This design was run with modified .lib files in place of the original ASAP7 PDK's. Gate delays, capacitances and power were changed (see the excerpt below), so these are not the results of the original ASAP7. The PDK's .lef, .gds and wire RC files are unchanged.

--- config.mk ---
export PLATFORM = asap7
export DESIGN_NAME = mem_access_stage_flat
export DESIGN_NICKNAME = d
export VERILOG_FILES = /design/src/rtl/mem_access_stage_if.sv /design/src/rtl/mem_access_stage.sv /design/src/flat_wrapper.sv
export SDC_FILE = /design/constraint.sdc
export NUM_CORES = 1
export LEC_CHECK = 0
export BC_NLDM_LIB_FILES = /design/modified/asap7sc7p5t_AO_RVT_FF_nldm_211120.lib /design/modified/asap7sc7p5t_INVBUF_RVT_FF_nldm_220122.lib /design/modified/asap7sc7p5t_OA_RVT_FF_nldm_211120.lib /design/modified/asap7sc7p5t_SIMPLE_RVT_FF_nldm_211120.lib /design/modified/asap7sc7p5t_SEQ_RVT_FF_nldm_220123.lib
export BUFFER_PORTS_ARGS = -buffer_cell BUFx2_ASAP7_75t_R
export CAP_MARGIN = 5
export CORE_UTILIZATION = 44
export CORNER = BC
export DETAILED_ROUTE_END_ITERATION = 12
export GPL_ROUTABILITY_DRIVEN = 0
export PLACE_DENSITY_LB_ADDON = 0.15
export SLEW_MARGIN = 20
export SYNTH_ARGS = -nofsm -noshare
export SYNTH_HDL_FRONTEND = slang
export SYNTH_SLANG_ARGS = --single-unit
--- constraint.sdc ---
# times in ps, capacitances in fF
create_clock -name clk -period 430 [get_ports clk]
set_clock_uncertainty 5 [all_clocks]
set_input_delay 86 -clock clk [delete_from_list [all_inputs] [get_ports clk]]
set_output_delay 86 -clock clk [all_outputs]
set_load 1 [all_outputs]
--- src/rtl/mem_access_stage_if.sv ---
// Data-memory bus between the MEM stage and the memory.
// Word-wide request/acknowledge with a one-cycle completion strobe.
interface mem_access_stage_if;
  logic        dmem_req;
  logic        dmem_we;
  logic [31:0] dmem_addr;
  logic [31:0] dmem_wdata;
  logic        dmem_ack;
  logic [31:0] dmem_rdata;

  modport master (
    output dmem_req,
    output dmem_we,
    output dmem_addr,
    output dmem_wdata,
    input  dmem_ack,
    input  dmem_rdata
  );

  modport slave (
    input  dmem_req,
    input  dmem_we,
    input  dmem_addr,
    input  dmem_wdata,
    output dmem_ack,
    output dmem_rdata
  );
endinterface

--- src/rtl/mem_access_stage.sv ---
// MEM pipeline stage: variable-latency data-memory access with
// misaligned-address trapping and bus-timeout abort.
module mem_access_stage #(
  parameter int TIMEOUT = 255
) (
  input  logic        clk,
  input  logic        reset,
  input  logic        regwrite_m,
  input  logic        memtoreg_m,
  input  logic        memwrite_m,
  input  logic        memread_m,
  input  logic [31:0] execout_m,
  input  logic [31:0] writedata_m,
  input  logic [4:0]  writereg_m,
  output logic        mem_stall,
  mem_access_stage_if.master dmem,
  output logic        regwrite_w,
  output logic        memtoreg_w,
  output logic [31:0] readdata_w,
  output logic [31:0] execout_w,
  output logic [4:0]  writereg_w,
  output logic        misalign_err,
  output logic        bus_timeout
);

  localparam int CW = (TIMEOUT > 0) ? $clog2(TIMEOUT + 1) : 1;

  typedef enum logic {
    IDLE = 1'b0,
    BUSY = 1'b1
  } state_t;

  state_t        state;
  logic [CW-1:0] cnt;

  logic mem_op;
  logic aligned;
  logic issue;
  logic busy;
  logic timeout_hit;

  assign mem_op  = memread_m | memwrite_m;
  assign aligned = (execout_m[1:0] == 2'b00);
  assign issue   = mem_op & aligned;
  assign busy    = (state == BUSY);

  // The stall entering BUSY counts as the first wait cycle.
  assign timeout_hit = busy && (TIMEOUT != 0) &&
                       (cnt == CW'(TIMEOUT)) && !dmem.dmem_ack;

  assign dmem.dmem_req = !reset &&
                         ((!busy && issue) || (busy && !timeout_hit));
  assign mem_stall     = !reset &&
                         ((!busy && issue && !dmem.dmem_ack) ||
                          (busy && !dmem.dmem_ack && !timeout_hit));

  assign dmem.dmem_we    = memwrite_m;
  assign dmem.dmem_addr  = execout_m;
  assign dmem.dmem_wdata = writedata_m;

  always_ff @(posedge clk) begin
    if (reset) begin
      state        <= IDLE;
      cnt          <= '0;
      regwrite_w   <= 1'b0;
      memtoreg_w   <= 1'b0;
      readdata_w   <= '0;
      execout_w    <= '0;
      writereg_w   <= '0;
      misalign_err <= 1'b0;
      bus_timeout  <= 1'b0;
    end else begin
      misalign_err <= 1'b0;
      bus_timeout  <= 1'b0;

      if (mem_stall) begin
        regwrite_w <= 1'b0;
        memtoreg_w <= 1'b0;
      end else begin
        execout_w  <= execout_m;
        writereg_w <= writereg_m;
        regwrite_w <= regwrite_m;
        memtoreg_w <= memtoreg_m;
        unique case (1'b1)
          mem_op && !aligned: begin
            regwrite_w   <= 1'b0;
            memtoreg_w   <= 1'b0;
            misalign_err <= 1'b1;
          end
          timeout_hit: begin
            regwrite_w  <= 1'b0;
            memtoreg_w  <= 1'b0;
            bus_timeout <= 1'b1;
          end
          issue && dmem.dmem_ack && !memwrite_m: begin
            readdata_w <= dmem.dmem_rdata;
          end
          default: ;
        endcase
      end

      unique case (state)
        IDLE: begin
          if (issue && !dmem.dmem_ack) begin
            state <= BUSY;
            cnt   <= CW'(1);
          end
        end
        BUSY: begin
          if (dmem.dmem_ack || timeout_hit) begin
            state <= IDLE;
            cnt   <= '0;
          end else begin
            cnt <= cnt + CW'(1);
          end
        end
        default: begin
          state <= IDLE;
          cnt   <= '0;
        end
      endcase
    end
  end

endmodule

--- src/flat_wrapper.sv ---
// flat-port wrapper written by rule: the top's interface ports become plain ports
module mem_access_stage_flat 
#(
  parameter int TIMEOUT = 255
)
  (clk, reset, regwrite_m, memtoreg_m, memwrite_m, memread_m, execout_m, writedata_m, writereg_m, mem_stall, regwrite_w, memtoreg_w, readdata_w, execout_w, writereg_w, misalign_err, bus_timeout, dmem_dmem_req, dmem_dmem_we, dmem_dmem_addr, dmem_dmem_wdata, dmem_dmem_ack, dmem_dmem_rdata);
  mem_access_stage_if dmem_i ();
  input  logic clk;
  input  logic reset;
  input  logic regwrite_m;
  input  logic memtoreg_m;
  input  logic memwrite_m;
  input  logic memread_m;
  input  logic [31:0] execout_m;
  input  logic [31:0] writedata_m;
  input  logic [4:0] writereg_m;
  output logic mem_stall;
  output logic regwrite_w;
  output logic memtoreg_w;
  output logic [31:0] readdata_w;
  output logic [31:0] execout_w;
  output logic [4:0] writereg_w;
  output logic misalign_err;
  output logic bus_timeout;
  output wire logic [$bits(dmem_i.dmem_req)-1:0] dmem_dmem_req;
  output wire logic [$bits(dmem_i.dmem_we)-1:0] dmem_dmem_we;
  output wire logic [$bits(dmem_i.dmem_addr)-1:0] dmem_dmem_addr;
  output wire logic [$bits(dmem_i.dmem_wdata)-1:0] dmem_dmem_wdata;
  input wire logic [$bits(dmem_i.dmem_ack)-1:0] dmem_dmem_ack;
  input wire logic [$bits(dmem_i.dmem_rdata)-1:0] dmem_dmem_rdata;
  assign dmem_dmem_req = dmem_i.dmem_req;
  assign dmem_dmem_we = dmem_i.dmem_we;
  assign dmem_dmem_addr = dmem_i.dmem_addr;
  assign dmem_dmem_wdata = dmem_i.dmem_wdata;
  assign dmem_i.dmem_ack = dmem_dmem_ack;
  assign dmem_i.dmem_rdata = dmem_dmem_rdata;
  mem_access_stage #(.TIMEOUT(TIMEOUT)) u_core (.clk(clk), .reset(reset), .regwrite_m(regwrite_m), .memtoreg_m(memtoreg_m), .memwrite_m(memwrite_m), .memread_m(memread_m), .execout_m(execout_m), .writedata_m(writedata_m), .writereg_m(writereg_m), .mem_stall(mem_stall), .dmem(dmem_i), .regwrite_w(regwrite_w), .memtoreg_w(memtoreg_w), .readdata_w(readdata_w), .execout_w(execout_w), .writereg_w(writereg_w), .misalign_err(misalign_err), .bus_timeout(bus_timeout));
endmodule
--- asap7_excerpts/config.mk ---
# Excerpt of asap7/config.mk
# A value set with ?= is a default, which the design's own settings replace.
export DONT_USE_CELLS          = *x1p*_ASAP7* *xp*_ASAP7*
export DONT_USE_CELLS          += SDF* ICG*
export IO_PLACER_H             ?= M4
export IO_PLACER_V             ?= M5
export PLACE_DENSITY ?= 0.60
export MIN_ROUTING_LAYER       ?= M2
export MIN_CLK_ROUTING_LAYER   ?= M4
export MAX_ROUTING_LAYER       ?= M7
--- asap7_excerpts/tech.lef ---
# Excerpt of asap7/lef/asap7_tech_1x_201209.lef
LAYER M1
  TYPE ROUTING ;
  DIRECTION VERTICAL ;
  PITCH 0.036 ;
  WIDTH 0.018 ;
END M1
LAYER M2
  TYPE ROUTING ;
  DIRECTION HORIZONTAL ;
  WIDTH 0.018 ;
  PITCH 0.045 0.036 ;
END M2
LAYER M3
  TYPE ROUTING ;
  DIRECTION VERTICAL ;
  PITCH 0.036 ;
  WIDTH 0.018 ;
END M3
LAYER M4
  TYPE ROUTING ;
  DIRECTION HORIZONTAL ;
  PITCH 0.048 ;
  WIDTH 0.024 ;
END M4
LAYER M5
  TYPE ROUTING ;
  DIRECTION VERTICAL ;
  PITCH 0.048 ;
  WIDTH 0.024 ;
END M5
LAYER M6
  TYPE ROUTING ;
  DIRECTION HORIZONTAL ;
  PITCH 0.064 ;
  WIDTH 0.032 ;
END M6
LAYER M7
  TYPE ROUTING ;
  DIRECTION VERTICAL ;
  PITCH 0.064 ;
  WIDTH 0.032 ;
  TYPE ROUTING ;
  DIRECTION VERTICAL ;
END M7
# Excerpt of asap7/lef/asap7sc7p5t_28_R_1x_220121a.lef
SITE asap7sc7p5t
  CLASS CORE ;
  SIZE 0.054 BY 0.270 ;
END asap7sc7p5t
--- asap7_excerpts/setRC.tcl ---
# Excerpt of asap7/setRC.tcl
# kohm/um and fF/um, for estimates until the routed wires are extracted.
set_layer_rc -layer M2 -resistance 4.62311E-02 -capacitance 1.84542E-01
set_layer_rc -layer M3 -resistance 3.63251E-02 -capacitance 1.53955E-01
set_layer_rc -layer M4 -resistance 2.03083E-02 -capacitance 1.89434E-01
set_layer_rc -layer M5 -resistance 1.93005E-02 -capacitance 1.71593E-01
set_layer_rc -layer M6 -resistance 1.18619E-02 -capacitance 1.76146E-01
set_layer_rc -layer M7 -resistance 1.25311E-02 -capacitance 1.47030E-01
set_wire_rc -signal -resistance 3.23151E-02 -capacitance 1.73323E-01
set_wire_rc -clock -resistance 5.13971E-02 -capacitance 1.44549E-01
--- asap7_excerpts/modified/cells.lib ---
/* modified .lib (not the original values) */
/* An excerpt, not the whole library; the values are the modified ones that the flow read. Cells:
   for some kinds of gate, the type with the most total area after synthesis (run 1). Some cells of
   the worst setup path after synthesis (run 1) are included. Delay tables are given for some arcs
   of that path, cut to the rows and columns near its slews and loads. The other tables are samples,
   cut to their first index points. Units and nominal conditions, the same in each file, are given
   once. Other cells, attributes and tables are omitted. */
/* /design/modified/asap7sc7p5t_AO_RVT_FF_nldm_211120.lib (modified) */
library (asap7sc7p5t_AO_RVT_FF_nldm_211120) {
  delay_model : table_lookup;
  capacitive_load_unit (1,ff);
  leakage_power_unit : "1pW";
  time_unit : "1ps";
  voltage_unit : "1V";
  nom_voltage : 0.77;
  lu_table_template (delay_template_7x7_x1) {
    variable_1 : input_net_transition;
    variable_2 : total_output_net_capacitance;
  }
  power_lut_template (power_template_7x7_x1) {
    variable_1 : input_transition_time;
    variable_2 : total_output_net_capacitance;
  }
  cell (AO32x1_ASAP7_75t_R) {
    area : 0.11664;
    leakage_power () {
      value : 42.1456;
    }
    pin (Y) {
      direction : output;
      function : "(A1 * A2 * A3) + (B1 * B2)";
      timing () {
        related_pin : "A1";
        timing_sense : positive_unate;
        timing_type : combinational;
        cell_rise (delay_template_7x7_x1) {
          index_1 ("5, 10");
          index_2 ("0.72, 1.44, 2.88");
          values ( \
            "17.2793, 20.0369, 24.7344", \
            "18.6746, 21.4261, 26.1318" \
          );
        }
      }
      internal_power () {
        related_pin : "B2";
        when : "(!A1 * !A2 * !A3 * B1)";
        rise_power (power_template_7x7_x1) {
          index_1 ("5, 10");
          index_2 ("0.72, 1.44, 2.88");
          values ( \
            "0.121018, 0.125421, 0.130417", \
            "0.117574, 0.121669, 0.126627" \
          );
        }
      }
    }
    pin (A1) {
      direction : input;
      capacitance : 0.49478;
    }
    pin (A2) {
      direction : input;
      capacitance : 0.418066;
    }
    pin (A3) {
      direction : input;
      capacitance : 0.460529;
    }
    pin (B1) {
      direction : input;
      capacitance : 0.432459;
    }
    pin (B2) {
      direction : input;
      capacitance : 0.394349;
    }
  }
}
/* /design/modified/asap7sc7p5t_INVBUF_RVT_FF_nldm_220122.lib (modified) */
library (asap7sc7p5t_INVBUF_RVT_FF_nldm_211120) {
  lu_table_template (delay_template_7x7_x1) {
    variable_1 : input_net_transition;
    variable_2 : total_output_net_capacitance;
  }
  power_lut_template (power_template_7x7_x1) {
    variable_1 : input_transition_time;
    variable_2 : total_output_net_capacitance;
  }
  cell (BUFx2_ASAP7_75t_R) {
    area : 0.0729;
    leakage_power () {
      value : 35.6612;
    }
    pin (Y) {
      direction : output;
      function : "A";
      timing () {
        related_pin : "A";
        timing_sense : positive_unate;
        timing_type : combinational;
        cell_fall (delay_template_7x7_x1) {
          index_1 ("5, 10, 20, 40");
          index_2 ("1.44, 2.88, 5.76");
          values ( \
            "16.8778, 19.6629, 24.4705", \
            "18.9416, 21.7288, 26.4994", \
            "22.8798, 25.678, 30.4521", \
            "28.8705, 31.8318, 36.7686" \
          );
        }
      }
      internal_power () {
        related_pin : "A";
        rise_power (power_template_7x7_x1) {
          index_1 ("5, 10, 20");
          index_2 ("1.44, 2.88");
          values ( \
            "0.34472, 0.360451", \
            "0.334401, 0.348099", \
            "0.325641, 0.335211" \
          );
        }
      }
    }
    pin (A) {
      direction : input;
      capacitance : 0.490486;
    }
  }
  cell (INVx1_ASAP7_75t_R) {
    area : 0.04374;
    leakage_power () {
      value : 15.3296;
    }
    pin (Y) {
      direction : output;
      function : "!A";
      timing () {
        related_pin : "A";
        timing_sense : negative_unate;
        timing_type : combinational;
        cell_rise (delay_template_7x7_x1) {
          index_1 ("5, 10, 20");
          index_2 ("0.72, 1.44");
          values ( \
            "5.61139, 7.74504", \
            "7.20825, 9.56193", \
            "9.46811, 12.5945" \
          );
        }
      }
    }
    pin (A) {
      direction : input;
      capacitance : 0.642693;
    }
  }
}
/* /design/modified/asap7sc7p5t_OA_RVT_FF_nldm_211120.lib (modified) */
library (asap7sc7p5t_OA_RVT_FF_nldm_211120) {
  lu_table_template (delay_template_7x7_x1) {
    variable_1 : input_net_transition;
    variable_2 : total_output_net_capacitance;
  }
  cell (OA211x2_ASAP7_75t_R) {
    area : 0.11664;
    leakage_power () {
      value : 41.7506;
    }
    pin (Y) {
      direction : output;
      function : "(A1 * B * C) + (A2 * B * C)";
      timing () {
        related_pin : "A1";
        timing_sense : positive_unate;
        timing_type : combinational;
        cell_rise (delay_template_7x7_x1) {
          index_1 ("5, 10");
          index_2 ("1.44, 2.88, 5.76");
          values ( \
            "21.1013, 24.2454, 29.4383", \
            "22.6488, 25.6886, 30.9064" \
          );
        }
      }
    }
    pin (A1) {
      direction : input;
      capacitance : 0.481638;
    }
    pin (A2) {
      direction : input;
      capacitance : 0.507673;
    }
    pin (B) {
      direction : input;
      capacitance : 0.388945;
    }
    pin (C) {
      direction : input;
      capacitance : 0.398062;
    }
  }
}
/* /design/modified/asap7sc7p5t_SIMPLE_RVT_FF_nldm_211120.lib (modified) */
library (asap7sc7p5t_SIMPLE_RVT_FF_nldm_250407) {
  lu_table_template (delay_template_7x7) {
    variable_1 : input_net_transition;
    variable_2 : total_output_net_capacitance;
  }
  cell (AND2x2_ASAP7_75t_R) {
    area : 0.08748;
    pin (Y) {
      direction : output;
      function : "(A * B)";
      timing () {
        related_pin : "B";
        timing_sense : positive_unate;
        timing_type : combinational;
        cell_fall (delay_template_7x7) {
          index_1 ("20, 40");
          index_2 ("1.44, 2.88, 5.76");
          values ( \
            "25.7144, 28.7668, 34.0286", \
            "32.3041, 35.5496, 40.9442" \
          );
        }
      }
    }
    pin (A) {
      direction : input;
      capacitance : 0.441111;
    }
    pin (B) {
      direction : input;
      capacitance : 0.450069;
    }
  }
  cell (AND3x1_ASAP7_75t_R) {
    area : 0.08748;
    cell_leakage_power : 46.4273;
    leakage_power () {
      value : 46.4273;
    }
    pin (Y) {
      direction : output;
      function : "(A * B * C)";
    }
    pin (A) {
      direction : input;
      capacitance : 0.509591;
    }
    pin (B) {
      direction : input;
      capacitance : 0.477709;
    }
    pin (C) {
      direction : input;
      capacitance : 0.503425;
    }
  }
  cell (NAND2x1_ASAP7_75t_R) {
    area : 0.08748;
    cell_leakage_power : 38.7021;
    leakage_power () {
      value : 38.7021;
    }
    pin (Y) {
      direction : output;
      function : "(!A) + (!B)";
      timing () {
        related_pin : "A";
        timing_sense : negative_unate;
        timing_type : combinational;
        cell_rise (delay_template_7x7) {
          index_1 ("5, 10, 20");
          index_2 ("0.72, 1.44");
          values ( \
            "6.7468, 8.48876", \
            "8.17276, 9.92513", \
            "10.696, 12.7811" \
          );
        }
      }
    }
    pin (A) {
      direction : input;
      capacitance : 1.13293;
    }
    pin (B) {
      direction : input;
      capacitance : 1.13458;
    }
  }
  cell (NOR3x1_ASAP7_75t_R) {
    area : 0.16038;
    cell_leakage_power : 17.4552;
    leakage_power () {
      value : 17.4552;
    }
    pin (Y) {
      direction : output;
      function : "(!A * !B * !C)";
      timing () {
        related_pin : "B";
        timing_sense : negative_unate;
        timing_type : combinational;
        cell_fall (delay_template_7x7) {
          index_1 ("20, 40");
          index_2 ("1.44, 2.88, 5.76");
          values ( \
            "13.8388, 17.3572, 23.8844", \
            "17.7559, 22.3264, 29.8359" \
          );
        }
      }
      timing () {
        related_pin : "C";
        timing_sense : negative_unate;
        timing_type : combinational;
        cell_rise (delay_template_7x7) {
          index_1 ("10, 20, 40, 80");
          index_2 ("1.44, 2.88, 5.76, 11.52");
          values ( \
            "11.2061, 14.8202, 21.9597, 36.164", \
            "12.8351, 16.6443, 23.8125, 38.0471", \
            "14.936, 19.1667, 26.9308, 41.3439", \
            "17.4475, 22.5099, 31.3288, 47.1259" \
          );
        }
      }
    }
    pin (A) {
      direction : input;
      capacitance : 1.49264;
    }
    pin (B) {
      direction : input;
      capacitance : 1.45235;
    }
    pin (C) {
      direction : input;
      capacitance : 1.41149;
    }
  }
  cell (OR3x1_ASAP7_75t_R) {
    area : 0.08748;
    cell_leakage_power : 46.5963;
    leakage_power () {
      value : 46.5963;
    }
    pin (Y) {
      direction : output;
      function : "(A) + (B) + (C)";
    }
    pin (A) {
      direction : input;
      capacitance : 0.464123;
    }
    pin (B) {
      direction : input;
      capacitance : 0.435363;
    }
    pin (C) {
      direction : input;
      capacitance : 0.45885;
    }
  }
  cell (OR4x1_ASAP7_75t_R) {
    area : 0.10206;
    pin (Y) {
      direction : output;
      function : "(A) + (B) + (C) + (D)";
      timing () {
        related_pin : "D";
        timing_sense : positive_unate;
        timing_type : combinational;
        cell_fall (delay_template_7x7) {
          index_1 ("5, 10, 20");
          index_2 ("1.44, 2.88");
          values ( \
            "35.4439, 41.3276", \
            "36.435, 42.3125", \
            "38.3276, 44.2049" \
          );
        }
      }
    }
    pin (A) {
      direction : input;
      capacitance : 0.46642;
    }
    pin (B) {
      direction : input;
      capacitance : 0.435688;
    }
    pin (C) {
      direction : input;
      capacitance : 0.434757;
    }
    pin (D) {
      direction : input;
      capacitance : 0.447615;
    }
  }
  cell (XOR2x2_ASAP7_75t_R) {
    area : 0.16038;
    cell_leakage_power : 88.3232;
    leakage_power () {
      value : 88.3232;
    }
    pin (Y) {
      direction : output;
      function : "(A * !B) + (!A * B)";
      timing () {
        related_pin : "A";
        timing_sense : non_unate;
        timing_type : combinational;
        cell_rise (delay_template_7x7) {
          index_1 ("5, 10, 20");
          index_2 ("1.44, 2.88");
          values ( \
            "26.5221, 29.4904", \
            "28.2068, 31.1799", \
            "31.1368, 34.1123" \
          );
        }
      }
    }
    pin (A) {
      direction : input;
      capacitance : 0.975909;
    }
    pin (B) {
      direction : input;
      capacitance : 1.06011;
    }
  }
}
/* /design/modified/asap7sc7p5t_SEQ_RVT_FF_nldm_220123.lib (modified) */
library (asap7sc7p5t_SEQ_RVT_FF_nldm_220123) {
  lu_table_template (delay_template_7x7) {
    variable_1 : input_net_transition;
    variable_2 : total_output_net_capacitance;
  }
  power_lut_template (passive_power_template_7x1) {
    variable_1 : input_transition_time;
  }
  cell (DFFHQNx1_ASAP7_75t_R) {
    area : 0.2916;
    leakage_power () {
      value : 54.2513;
    }
    pin (QN) {
      direction : output;
      function : "IQN";
      timing () {
        related_pin : "CLK";
        timing_sense : non_unate;
        timing_type : rising_edge;
        cell_rise (delay_template_7x7) {
          index_1 ("5, 10");
          index_2 ("0.72, 1.44");
          values ( \
            "52.3201, 57.4836", \
            "54.7581, 59.8599" \
          );
        }
      }
    }
    pin (CLK) {
      direction : input;
      capacitance : 0.443708;
      internal_power () {
        when : "(!D * !QN)";
        fall_power (passive_power_template_7x1) {
          index_1 ("5, 10, 20");
          values ( \
            "0.897824, 0.890577, 0.884126" \
          );
        }
      }
    }
    pin (D) {
      direction : input;
      capacitance : 0.528147;
    }
    ff (IQN,IQNN) {
      clocked_on : "CLK";
      next_state : "!D";
    }
  }
}
The following results are with the modified .lib, not the original.
* Yosys cells after proc, flatten, opt, wreduce, memory -nomap -nowiden
Cells that the tools add are included.
** Word-level totals
- Bits in registers :: 82
- Input bits :: 108
- Output and inout port bits :: 140
- Logic and storage cells :: 50
** Cells by class
- Add/subtract/negate cells :: 1
- Eq/ne operators :: 2
- Mux-type cells :: 8
- Bitwise operators :: 4
- Reduce and logical (&&, ||, !) cells :: 26
** Operators with widths (number)
- $mux W8 :: 2
- $pmux W8 S2 :: 1
- $logic_and A1 B1 Y1 :: 13
- $add A8 B1 Y8 const B :: 1
- $eq A8 B8 Y1 const B :: 1
- $logic_not A1 Y1 :: 6
- $mux W1 :: 4
- $reduce_or A4 Y1 :: 1
- $logic_or A1 B1 Y1 :: 3
- $logic_not A2 Y1 :: 1
- $ne A2 B1 Y1 const B :: 1
- $not A1 Y1 :: 2
- $pmux W1 S2 :: 1
- $reduce_and A2 Y1 :: 1
- $reduce_or A2 Y1 :: 1
- $and A1 B1 Y1 :: 1
- $or A1 B1 Y1 :: 1

* Depth between registers and ports, before layout
Gate-level depths: netlist (run 1).
- Depth after elaboration :: 9
- Mapped depth :: 7
- Depth with buffers taken out :: 4

* Least setup slack after synthesis (run 1)
OpenSTA, ideal clock, no wires.
- Path type :: input -> output
- Start point :: input dmem_dmem_ack
- End point :: output mem_stall
- Arrival time :: 211.8 ps
- Data required time :: 339.0 ps
- Setup slack :: 127.2 ps
- Cell stages on the path :: 5
- Cells stage by stage :: OR4x1 -> NOR3x1 -> NOR3x1 -> BUFx2 -> AND2x2
** Between the ends
- Cells in the longest elaborated chain, start to end :: 6
- Elaborated cells between the ends (all ways) :: 8
** Ends and longest elaborated chain
- from (decl) :: line flat_wrapper.sv:29 : input wire logic [$bits(dmem_i.dmem_ack)-1:0] dmem_dmem_ack;
- $logic_not A1 Y1 (*) :: line mem_access_stage.sv:49, mem_access_stage.sv:54, mem_access_stage.sv:55
- $logic_and A1 B1 Y1 :: line mem_access_stage.sv:49 : (cnt == CW'(TIMEOUT)) && !dmem.dmem_ack;
- $logic_not A1 Y1 :: line mem_access_stage.sv:55 : (busy && !dmem.dmem_ack && !timeout_hit));
- $logic_and A1 B1 Y1 :: line mem_access_stage.sv:55
- $logic_or A1 B1 Y1 (*) :: line mem_access_stage.sv:54 : ((!busy && issue && !dmem.dmem_ack) ||
- $logic_and A1 B1 Y1 (*) :: line mem_access_stage.sv:53 : assign mem_stall = !reset &&
- to (decl) :: line flat_wrapper.sv:17 : output logic mem_stall;
Mark *: on every way between the ends. The rest lies on a longest branch, timed or not.

* Final worst setup path (run 1)
- Start point :: register u_core.state (netlist: u_core.busy)
- End point :: output mem_stall
** Between the ends
- Cells in the longest elaborated chain, start to end :: 6
- Elaborated cells between the ends (all ways) :: 10
** Ends and longest elaborated chain
- from (decl) :: line mem_access_stage.sv:33 : state_t state;
- from (signal assigned) :: line mem_access_stage.sv:63 : state <= IDLE;
- from (signal assigned) :: line mem_access_stage.sv:105 : state <= BUSY;
- from (signal assigned) :: line mem_access_stage.sv:111 : state <= IDLE;
- $logic_and A1 B1 Y1 :: line mem_access_stage.sv:48 : assign timeout_hit = busy && (TIMEOUT != 0) &&
- $logic_and A1 B1 Y1 :: line mem_access_stage.sv:49
- $logic_not A1 Y1 :: line mem_access_stage.sv:55
- $logic_and A1 B1 Y1 :: line mem_access_stage.sv:55
- $logic_or A1 B1 Y1 (*) :: line mem_access_stage.sv:54
- $logic_and A1 B1 Y1 (*) :: line mem_access_stage.sv:53
Marked as above.

* Cells and area after synthesis (run 1), for the excerpt's cell types
** Instances and area
- DFFHQNx1 :: number 82, total area 23.911 sq um
- BUFx2 :: number 80, total area 5.832 sq um
- AO32x1 :: number 37, total area 4.316 sq um
- OA211x2 :: number 35, total area 4.082 sq um
- INVx1 :: number 77, total area 3.368 sq um
- NAND2x1 :: number 35, total area 3.062 sq um
- AND3x1 :: number 5, total area 0.437 sq um
- OR3x1 :: number 5, total area 0.437 sq um
- AND2x2 :: number 4, total area 0.350 sq um
- NOR3x1 :: number 2, total area 0.321 sq um
- XOR2x2 :: number 1, total area 0.160 sq um
- OR4x1 :: number 1, total area 0.102 sq um
- other types (12) :: number 30, total area 4.287 sq um
- all cells :: number 394, total area 50.666 sq um

* Slew, load and delay along the worst setup path after synthesis (run 1)
OpenSTA, ideal clock, no wires.
** Start of the path
- Path type :: input -> output
- Input arrival :: 86.0 ps
** Arc by arc
- OR4x1 :: timing arc D to Y, edge in and out fall to fall, input slew 0.0 ps, output load 1.87 fF, arc delay 36.2 ps, output arrival 122.2 ps
- NOR3x1 :: timing arc C to Y, edge in and out fall to rise, input slew 20.6 ps, output load 3.65 fF, arc delay 18.7 ps, output arrival 140.9 ps
- NOR3x1 :: timing arc B to Y, edge in and out rise to fall, input slew 29.9 ps, output load 1.96 fF, arc delay 17.2 ps, output arrival 158.1 ps
- BUFx2 :: timing arc A to Y, edge in and out fall to fall, input slew 18.9 ps, output load 5.10 fF, arc delay 28.9 ps, output arrival 187.0 ps
- AND2x2 :: timing arc B to Y, edge in and out fall to fall, input slew 20.0 ps, output load 1.00 fF, arc delay 24.8 ps, output arrival 211.8 ps
** End of the path
- Arrival time :: 211.8 ps
- Data required time :: 339.0 ps
- Setup slack :: 127.2 ps

The following results are with the modified .lib, not the original.
==> impl_metrics.py, run 1 <==
metrics = {
    "clocking": {
        "cts_root_buf": "BUFx4",
        "cts_buffer_depth": 2,
        "cts_made_buffers": 9,
        "post_cts_setup_inserts": 0,
        "clock_pin_slew_of_the_registers_on_the_worst_case_setup_and_hold_paths_ps": 21,
        "ctsHtreeMaxLevel": 3,
        "cts_num_sinks": 82,
        "hold_buffers": 0,
        "insertion_delay_ps": 58,
        "tritoncts": "built",
        "ctsResizeCount": 0,
    },
    "finish": {
        "mostFrequentLayoutCell": "BUFx2",
        "antenna_diode_count": 0,
        "area.growth.synth_to_final_pct": 20.20,
        "drive_above_1_share_pct": 50.10,
        "layout_common_cells": "184 x BUFx2, 82 x DFFHQNx1, 77 x INVx1, 37 x AO32x1",
        "finish.net_count": 612,
        "layout.filler_cells": 607,
        "stdcell_area_um2": 60.90,
    },
    "critical_path": {
        "worst-r2r-cell-count": 4,
        "max_stage_delay_ps": 79,
        "cp_data_arrival_time_ps": 269,
        "launching_element_type_of_the_critical_path": "flip-flop",
        "timing.critical_path.max_delay_family": "simple AND/OR/NAND/NOR gates",
        "critical_path_cell_count": 5,
        "critical_path.n_buffers_inverters": 1,
        "cp_data_required_time_ps": 339,
        "timing.critical_path.fanout_max": 7,
        "critPathKind": "flip-flop to primary output",
        "reg2reg_slack_ps": 163,
        "path_cells": "OR4x1 -> NOR3x1 -> NOR3x1 -> AND2x2 -> BUFx2",
        "worstSetupEndpointType": "primary output",
        "timing.critical_path.mode_cell": "NOR3x1",
        "worst_path_max_delay_cell": "DFFHQNx1",
    },
    "logic_synthesis": {
        "ys_seq_area_share_pct": 47.19,
        "syn_inst": 394,
        "synthesis.yosys.warnings": 1,
        "synth-seq-cells": 82,
        "syn-cell-area_um2": 50.67,
        "synth_nets": 502,
        "post_synth.cell_area_avg_um2": 0.1286,
        "yosysUniqueCellTypes": 24,
    },
    "timing": {
        "fmaxAchievable_ghz": 2.777,
        "finalHoldWorstSlack_ps": 29.34,
        "timing_max_transition_violations_final": 0,
        "report.final.hold_viol_count": 0,
        "fin_crit_sh_pct": 83.73,
        "max_slew_margin_pct": 70.90,
        "worst-slew-pin-transition_ps": 93.10,
        "setup_tns_ps": 0,
        "crit_path_time_final_ps": 360.1,
        "final-setup-viol-count": 0,
        "grt_setup_unrepaired": "no",
    },
    "run_status": {
        "run_status": "complete, no violations",
    },
    "power_and_ir_drop": {
        "vdd_drop_max_mv": 5.214,
        "power_density_nw_per_um2": 11220,
        "power.total_uw": 683.6,
        "cellLeakagePower_nw": 14.58,
    },
    "floorplan": {
        "floorplan.die.height_um": 12.73,
        "floorplan.core_area_um2": 112.6,
        "num_rows": 39,
        "initial_cell_density_of_the_core_pct": 45.00,
        "io_pins": 248,
        "fp.dieArea_um2": 162.1,
        "die_x_um": 12.73,
    },
    "grt": {
        "globalRoute.totalOverflow": 0,
        "gr-usage-all-layers_pct": 7.830,
        "grt_max_degree": 42,
        "grt_first_pass_wirelength_um": 1659,
        "number_of_global_route_vias_before_repair": 3700,
    },
    "detailed_routing": {
        "detail_route.vias_per_cell": 6.400,
        "routedWlPerCell_um": 1.850,
        "wl_m3_um": 467,
        "drt.antenna.violating_nets": 0,
        "drt_drc_violations_left": 0,
        "drt_iter0_drc": 130,
        "via_count": 3757,
        "wirelength_m2_um": 386,
        "postRouteWirelength_um": 1086,
        "wl_m4_um": 135,
        "firstDrtPassIters": 4,
    },
    "placement": {
        "dp.final_hpwl_um": 833.5,
        "post_dp_cell_area_um2": 59.17,
        "placement.io_buffers": 183,
    },
    "job": {
        "timing.max_cap.violations": 0,
    },
    "hold_path": {
        "holdCritPathClass": "input port to flip-flop",
        "worstHoldPathCells": 2,
    },
}
power breakdown:
part	switching, mW	internal [mW]	total (mW)
combinational	0.0331	0.0601	0.0932
clock	0.0856	0.132	0.218
sequential	0.00500	0.368	0.373
total	0.124	0.560	0.684
final timing paths:
path	endpoint	start
worst max-delay path	mem_stall	u_core.busy
worst min-delay path	u_core.writereg_w[3]	writereg_m[3]
worst max register to register	u_core.execout_w[11]	u_core.busy
worst min register to register	u_core.cnt[7]	u_core.cnt[7]
Yosys cell counts:
cell type / instances / area [µm²]
INVx1: 77 / 3.368
XOR2x2: 1 / 0.1604
OA31x2: 2 / 0.4374
NAND2x1: 35 / 3.062
OA21x2: 2 / 0.2041
OAI21x1: 5 / 0.5832
OA33x2: 1 / 0.1458
AO32x1: 37 / 4.316
OR3x1: 5 / 0.4374
NOR3x1: 2 / 0.3208
BUFx6f: 5 / 0.7290
AOI211x1: 1 / 0.1750
BUFx2: 80 / 5.832
OR4x1: 1 / 0.1021
OR2x2: 4 / 0.3499
OA211x2: 35 / 4.082
DFFHQNx1: 82 / 23.91
AND3x1: 5 / 0.4374
BUFx12f: 4 / 1.050
AND2x2: 4 / 0.3499
AND4x1: 2 / 0.2041
OR4x2: 2 / 0.2333
NOR2x1: 1 / 0.08748
AO21x1: 1 / 0.08748
worst reg2reg max path, delay by kind of cell, from the launching register on:
family | cells | stage delay, ps
flip-flops | 1 | 79
AND/OR/NAND/NOR | 2 | 67
AO/OA/AOI/OAI | 2 | 103
metal layers:
metal	vias to the layer above	share of wire, %	global-route usage, %
M1	1460	-	-
M2	1831	36	15.95
M3	292	43	14.35
M4	162	12	3.833
M5	12	8.7	4.589
M6	0	0.092	0.2685
M7	-	0	0
final cells by class:
class / instances / area (µm²) / share of cell area, %
clock inverters: 5 / 0.3062 / 0.5028
flip-flops and latches: 82 / 23.91 / 39.26
multi-input cells: 146 / 15.78 / 25.90
well taps: 78 / 2.274 / 3.735
repair buffers: 188 / 13.84 / 22.72
clock buffers: 11 / 1.429 / 2.346
inverters: 77 / 3.368 / 5.530
cell families after synthesis:
group | after synthesis | synth area share, %
XOR/XNOR | 1 | 0.3165
buffers and inverters | 166 | 21.67
AND/OR/NAND/NOR | 61 | 11.02
AO/OA/AOI/OAI | 84 | 19.80
flip-flops | 82 | 47.19
state kept, by name, indices dropped and copies added (netlist names):
signal	cells
u_core.busy	1
u_core.execout_w	32
u_core.regwrite_w	1
u_core.bus_timeout	1
u_core.writereg_w	5
u_core.readdata_w	32
u_core.cnt	8
u_core.memtoreg_w	1
u_core.misalign_err	1
through the flow:
stage | cells | util [%] | worst slack (ps)
after floorplan | 394 | - | 127.2
after global placement | 571 | 52.55 | 109.9
after detailed placement | 571 | 52.55 | 107.7
after CTS | 587 | 54.09 | 67.59
after global routing | 587 | 54.09 | 59.47
final | 587 | 54.09 | 69.94
Note: power is estimated with default switching activity, not from simulation.
==> run 2: changes to the inputs <==
Settings changed: CORE_UTILIZATION 44 to 40.
Clock period 430 ps to 320 ps, I/O delays scaled along.
The following results are with the modified .lib, not the original.
==> run 2 against run 1 <==
Against the previous run: clock-buffer cell count is 3 higher; sequential share of layout area is 0.50 points lower; highest routed layer unchanged; cell count is 2.4% higher; combinational power is 38% higher; largest cell class unchanged.
==> impl_metrics.py, run 2 (same netlist as run 1, synthesis figures left out) <==
metrics = {
    "run_status": {
        "run_status": "complete, no violations",
    },
    "floorplan": {
        "initial_cell_density_of_the_core_pct": 40.95,
        "num_rows": 41,
        "floorplan.core_area_um2": 123.7,
        "floorplan.die.height_um": 13.25,
        "fp.dieArea_um2": 175.7,
        "die_x_um": 13.25,
        "io_pins": 248,
    },
    "timing": {
        "fin_crit_sh_pct": 95.94,
        "timing_max_transition_violations_final": 0,
        "max_slew_margin_pct": 51.15,
        "report.final.hold_viol_count": 0,
        "final-setup-viol-count": 0,
        "worst-slew-pin-transition_ps": 156.3,
        "setup_tns_ps": 0,
        "fmaxAchievable_ghz": 3.257,
        "crit_path_time_final_ps": 307.0,
        "finalHoldWorstSlack_ps": 6.471,
    },
    "critical_path": {
        "timing.critical_path.max_delay_family": "simple AND/OR/NAND/NOR gates",
        "critical_path_launch_point": "u_core.busy",
        "worstSetupEndpointType": "primary output",
        "timing.critical_path.mode_cell": "NOR3x1",
        "cp_data_arrival_time_ps": 238,
        "critPathKind": "flip-flop to primary output",
        "cp_data_required_time_ps": 251,
        "max_stage_delay_ps": 70,
        "worst_path_max_delay_cell": "DFFHQNx2",
        "worst-r2r-cell-count": 7,
        "worst_r2r_endpoint": "u_core.execout_w[15]",
        "critical_path.n_buffers_inverters": 1,
        "timing.critical_path.to": "mem_stall",
        "worst_r2r_startpoint": "u_core.busy",
        "reg2reg_slack_ps": 72,
        "critical_path_cell_count": 5,
        "timing.critical_path.fanout_max": 3,
        "path_cells": "OR4x1 -> NOR3x1 -> NOR3x1 -> AND2x2 -> BUFx2",
        "launching_element_type_of_the_critical_path": "flip-flop",
    },
    "grt": {
        "grt_max_degree": 65,
        "globalRoute.totalOverflow": 0,
        "number_of_global_route_vias_before_repair": 3599,
        "gr-usage-all-layers_pct": 7.734,
        "grt_first_pass_wirelength_um": 1725,
    },
    "power_and_ir_drop": {
        "power_density_nw_per_um2": 14500,
        "power.total_uw": 894.9,
        "cellLeakagePower_nw": 14.99,
        "vdd_drop_max_mv": 6.321,
    },
    "clocking": {
        "ctsHtreeMaxLevel": 3,
        "cts_buffer_depth": 2,
        "tritoncts": "built",
        "insertion_delay_ps": 58,
        "clock_pin_slew_of_the_registers_on_the_worst_case_setup_and_hold_paths_ps": 21,
        "cts_root_buf": "BUFx4",
        "cts_num_sinks": 82,
        "cts_made_buffers": 9,
        "hold_buffers": 0,
    },
    "finish": {
        "layout_common_cells": "185 x BUFx2, 81 x DFFHQNx1, 77 x INVx1, 37 x AO32x1",
        "reg_top3": "u_core.execout_w: 32 flops, u_core.readdata_w: 32 flops, u_core.cnt: 8 flops",
        "drive_above_1_share_pct": 51.45,
        "post-route-util_pct": 49.88,
        "area.growth.synth_to_final_pct": 21.81,
        "antenna_diode_count": 0,
        "finish.net_count": 622,
        "mostFrequentLayoutCell": "BUFx2",
        "stdcell_area_um2": 61.72,
    },
    "placement": {
        "placement.io_buffers": 183,
        "post_dp_cell_area_um2": 59.46,
        "dp.final_hpwl_um": 840.6,
    },
    "detailed_routing": {
        "wl_m4_um": 149,
        "postRouteWirelength_um": 1120,
        "wirelength_m2_um": 394,
        "via_count": 3815,
        "wl_m3_um": 466,
        "drt_drc_violations_left": 0,
        "drt.antenna.violating_nets": 0,
        "detail_route.vias_per_cell": 6.348,
        "drt_iter0_drc": 106,
        "firstDrtPassIters": 4,
        "routedWlPerCell_um": 1.864,
    },
    "hold_path": {
        "holdCritPathClass": "input port to flip-flop",
    },
    "job": {
        "timing.max_cap.violations": 0,
    },
}
-- run 2: layout make-up --
type                       instances  area (µm²)
clock inverter                     2      0.1166
inverter                          77       3.368
multi-input combinational        146       15.79
fill                             654       62.02
sequential                        82       23.93
clock buffer                      14       1.414
timing repair buffer             198       14.71
tap                               82       2.391
-- run 2: metal layers --
layer | global-route usage (%) | vias up | part of all wire (%)
M1 | - | 1480 | -
M2 | 15.62 | 1868 | 35
M3 | 12.80 | 289 | 42
M4 | 4.745 | 168 | 13
M5 | 5.641 | 10 | 9.6
M6 | 0.1764 | 0 | 0.089
M7 | 0 | - | 0
-- run 2: worst reg2reg max path, stage delays in order (launching register included) --
cell      delay, ps
DFFHQNx2         70
OR4x1            41
NOR3x1           17
NOR3x1           12
BUFx3            19
BUFx3            17
BUFx3            30
AO32x1           38
-- run 2: power breakdown --
group	leakage (nW)	total (mW)	internal (mW)	switching, mW
Clock	0.454	0.265	0.151	0.114
Sequential	4.81	0.500	0.494	0.00600
Combinational	9.72	0.129	0.0841	0.0454
-- run 2: through the flow --
| stage | instances | setup WS, ps |
|---|---|---|
| after global placement | 577 | 45.19 |
| after global routing | 601 | -0.1389 |
| final | 601 | 13.00 |
| after CTS | 600 | 7.219 |
| after detailed placement | 577 | 43.92 |
| after floorplan | 394 | 50.39 |
-- run 2: how the worst min path moves through the flow --
stage / depth (start not counted) / slack (ps) / end / start
after floorplan: 1 / 47 / u_core.cnt[7] / u_core.cnt[7]
after global placement: 1 / 49 / u_core.cnt[7] / u_core.cnt[7]
after detailed placement: 1 / 50 / u_core.cnt[7] / u_core.cnt[7]
after CTS: 2 / 4 / u_core.writereg_w[4] / writereg_m[4]
after global routing: 2 / 1 / u_core.writereg_w[4] / writereg_m[4]
final: 2 / 6 / u_core.writereg_w[4] / writereg_m[4]
-- run 2: timing repair --
item	CTS	global route
setup endpoints to repair	2	1
setup buffers	7	1
cloned	0	0
pin swaps	2	2
gates resized for setup	2	0
==> run 3: changes to the inputs <==
Settings changed: REMOVE_ABC_BUFFERS set to 1.
The following results are with the modified .lib, not the original.
==> run 3 against run 2 <==
Against the previous run: hold slack improved by 0.75 ps; worst setup slack got worse by 1.1 ps; cell area grew 0.40%; total power shrank 0.74%; largest power group unchanged; clock power is 3% lower; largest cell class unchanged.
==> impl_metrics.py, run 3 (same netlist as run 1, synthesis figures left out) <==
metrics = {
    "critical_path": {
        "reg2reg_slack_ps": 44,
        "critPathKind": "flip-flop to primary output",
        "worstSetupEndpointType": "primary output",
        "timing.critical_path.fanout_max": 3,
        "worst_path_max_delay_cell": "DFFHQNx1",
        "critical_path.n_buffers_inverters": 1,
        "worst-r2r-cell-count": 6,
        "critical_path_launch_point": "u_core.cnt[6]",
        "path_cells": "OR4x1 -> NOR3x1 -> NOR3x1 -> AND2x2 -> BUFx2",
        "launching_element_type_of_the_critical_path": "flip-flop",
        "timing.critical_path.max_delay_family": "simple AND/OR/NAND/NOR gates",
        "cp_data_required_time_ps": 251,
        "timing.critical_path.mode_cell": "NOR3x1",
        "worst_r2r_endpoint": "u_core.execout_w[8]",
        "max_stage_delay_ps": 67,
        "cp_data_arrival_time_ps": 239,
        "worst_r2r_startpoint": "u_core.cnt[6]",
    },
    "clocking": {
        "tritoncts": "built",
        "cts_made_buffers": 9,
        "cts_root_buf": "BUFx4",
        "hold_buffers": 0,
        "insertion_delay_ps": 58,
        "ctsHtreeMaxLevel": 3,
        "cts_buffer_depth": 2,
        "cts_num_sinks": 82,
        "clock_pin_slew_of_the_registers_on_the_worst_case_setup_and_hold_paths_ps": 20,
    },
    "grt": {
        "globalRoute.totalOverflow": 0,
        "grt_max_degree": 41,
        "gr-usage-all-layers_pct": 8.260,
        "grt_first_pass_wirelength_um": 1860,
        "number_of_global_route_vias_before_repair": 3782,
    },
    "finish": {
        "drive_above_1_share_pct": 51.44,
        "layout_common_cells": "184 x BUFx2, 82 x DFFHQNx1, 77 x INVx1, 37 x AO32x1",
        "area.growth.synth_to_final_pct": 22.30,
        "final_cell_count_no_fill": 603,
        "finish.net_count": 625,
        "reg_top3": "u_core.execout_w: 32 flops, u_core.readdata_w: 32 flops, u_core.cnt: 8 flops",
        "antenna_diode_count": 0,
        "mostFrequentLayoutCell": "BUFx2",
    },
    "detailed_routing": {
        "drt_drc_violations_left": 0,
        "wirelength_m2_um": 465,
        "detail_route.vias_per_cell": 6.350,
        "via_count": 3829,
        "postRouteWirelength_um": 1213,
        "wl_m4_um": 216,
        "drt_iter0_drc": 86,
        "wl_m3_um": 412,
        "firstDrtPassIters": 4,
        "drt.antenna.violating_nets": 0,
        "routedWlPerCell_um": 2.012,
    },
    "power_and_ir_drop": {
        "p_switching_uw": 163.8,
        "cell_internal_power_uw": 724.5,
        "share_clk_of_total_power_pct": 28.9,
        "cellLeakagePower_nw": 15.11,
        "vdd_drop_max_mv": 6.484,
        "power.total_uw": 888.3,
        "swShare_pct": 18.44,
        "part_of_the_total_power_dissipated_in_combinational_logic_pct": 14.7,
        "power.sequential.fraction_pct": 56.3,
        "power_density_nw_per_um2": 14330,
    },
    "hold_path": {
        "hold_path_startpoint": "writereg_m[1]",
        "hold_end": "u_core.writereg_w[1]",
        "holdCritPathClass": "input port to flip-flop",
        "worstHoldPathCells": 2,
    },
    "placement": {
        "dpl.cell_count": 578,
        "placement.io_buffers": 183,
        "dp.final_hpwl_um": 910.3,
    },
    "timing": {
        "final-setup-viol-count": 0,
        "fin_crit_sh_pct": 96.28,
        "worst-slew-pin-transition_ps": 96.43,
        "report.final.hold_viol_count": 0,
        "grt_setup_unrepaired": "no",
        "fmaxAchievable_ghz": 3.246,
        "max_slew_margin_pct": 69.87,
        "crit_path_time_final_ps": 308.1,
        "timing_max_transition_violations_final": 0,
    },
    "floorplan": {
        "floorplan.die.height_um": 13.25,
        "die_x_um": 13.25,
        "initial_cell_density_of_the_core_pct": 40.95,
        "floorplan.core_area_um2": 123.7,
        "fp.dieArea_um2": 175.7,
        "io_pins": 248,
        "num_rows": 41,
    },
    "job": {
        "timing.max_cap.violations": 0,
    },
    "run_status": {
        "run_status": "complete, no violations",
    },
}
[run 3: changes by cell type in the layout (fill, tap and decap cells not counted), sizes merged]
cell,delta
BUF,+2
[run 3: layout make-up]
| cell class | count | area (µm²) |
|---|---|---|
| Fill cell | 626 | 61.78 |
| Sequential cell | 82 | 23.91 |
| Multi-Input combinational cell | 146 | 15.79 |
| Timing Repair Buffer | 201 | 15.03 |
| Inverter | 77 | 3.368 |
| Tap cell | 82 | 2.391 |
| Clock buffer | 13 | 1.341 |
| Clock inverter | 2 | 0.1312 |
[run 3: worst max path at each step]
stage | end | slack [ps] | cells after the start
after global routing | mem_stall | 1 | 5
final | mem_stall | 12 | 5
after global placement | dmem_dmem_req | 35 | 6
after CTS | dmem_dmem_req | 3 | 5
after floorplan | u_core.readdata_w[0] | -16 | 3
after detailed placement | dmem_dmem_req | 33 | 6
[run 3: per-stage QoR]
stage	util [%]	TNS, ps	hold WS, ps	setup slack (ps)	instance area (µm²)
floorplan	-	-505.9	47.39	-15.81	43.05
global placement	48.12	0	51.98	34.88	59.54
detailed placement	48.12	0	52.22	33.37	59.54
CTS	49.65	0	4.737	3.145	61.44
global route	50.08	0	2.042	1.333	61.97
finish	50.08	0	7.224	11.92	61.97
[run 3: power groups by stage]
stage               Clock [mW]  Combinational (mW)  Sequential (mW)
global placement             0               0.128            0.519
global route             0.274               0.137            0.501
floorplan                    0              0.0493            0.519
finish                   0.257               0.131            0.500
CTS                      0.263               0.129            0.500
detailed placement           0               0.128            0.519
[run 3: what timing repair did]
action / CTS / global route
pin swaps: 2 / 2
setup buffers: 4 / 6
endpoints found under the setup margin: 2 / 2
gates resized for setup: 3 / 0
[run 3: per-layer routing]
metal | vias up | track usage, %
M1 | 1485 | -
M2 | 1858 | 18.00
M3 | 338 | 11.70
M4 | 114 | 6.993
M5 | 30 | 3.730
M6 | 4 | 2.435
M7 | - | 0
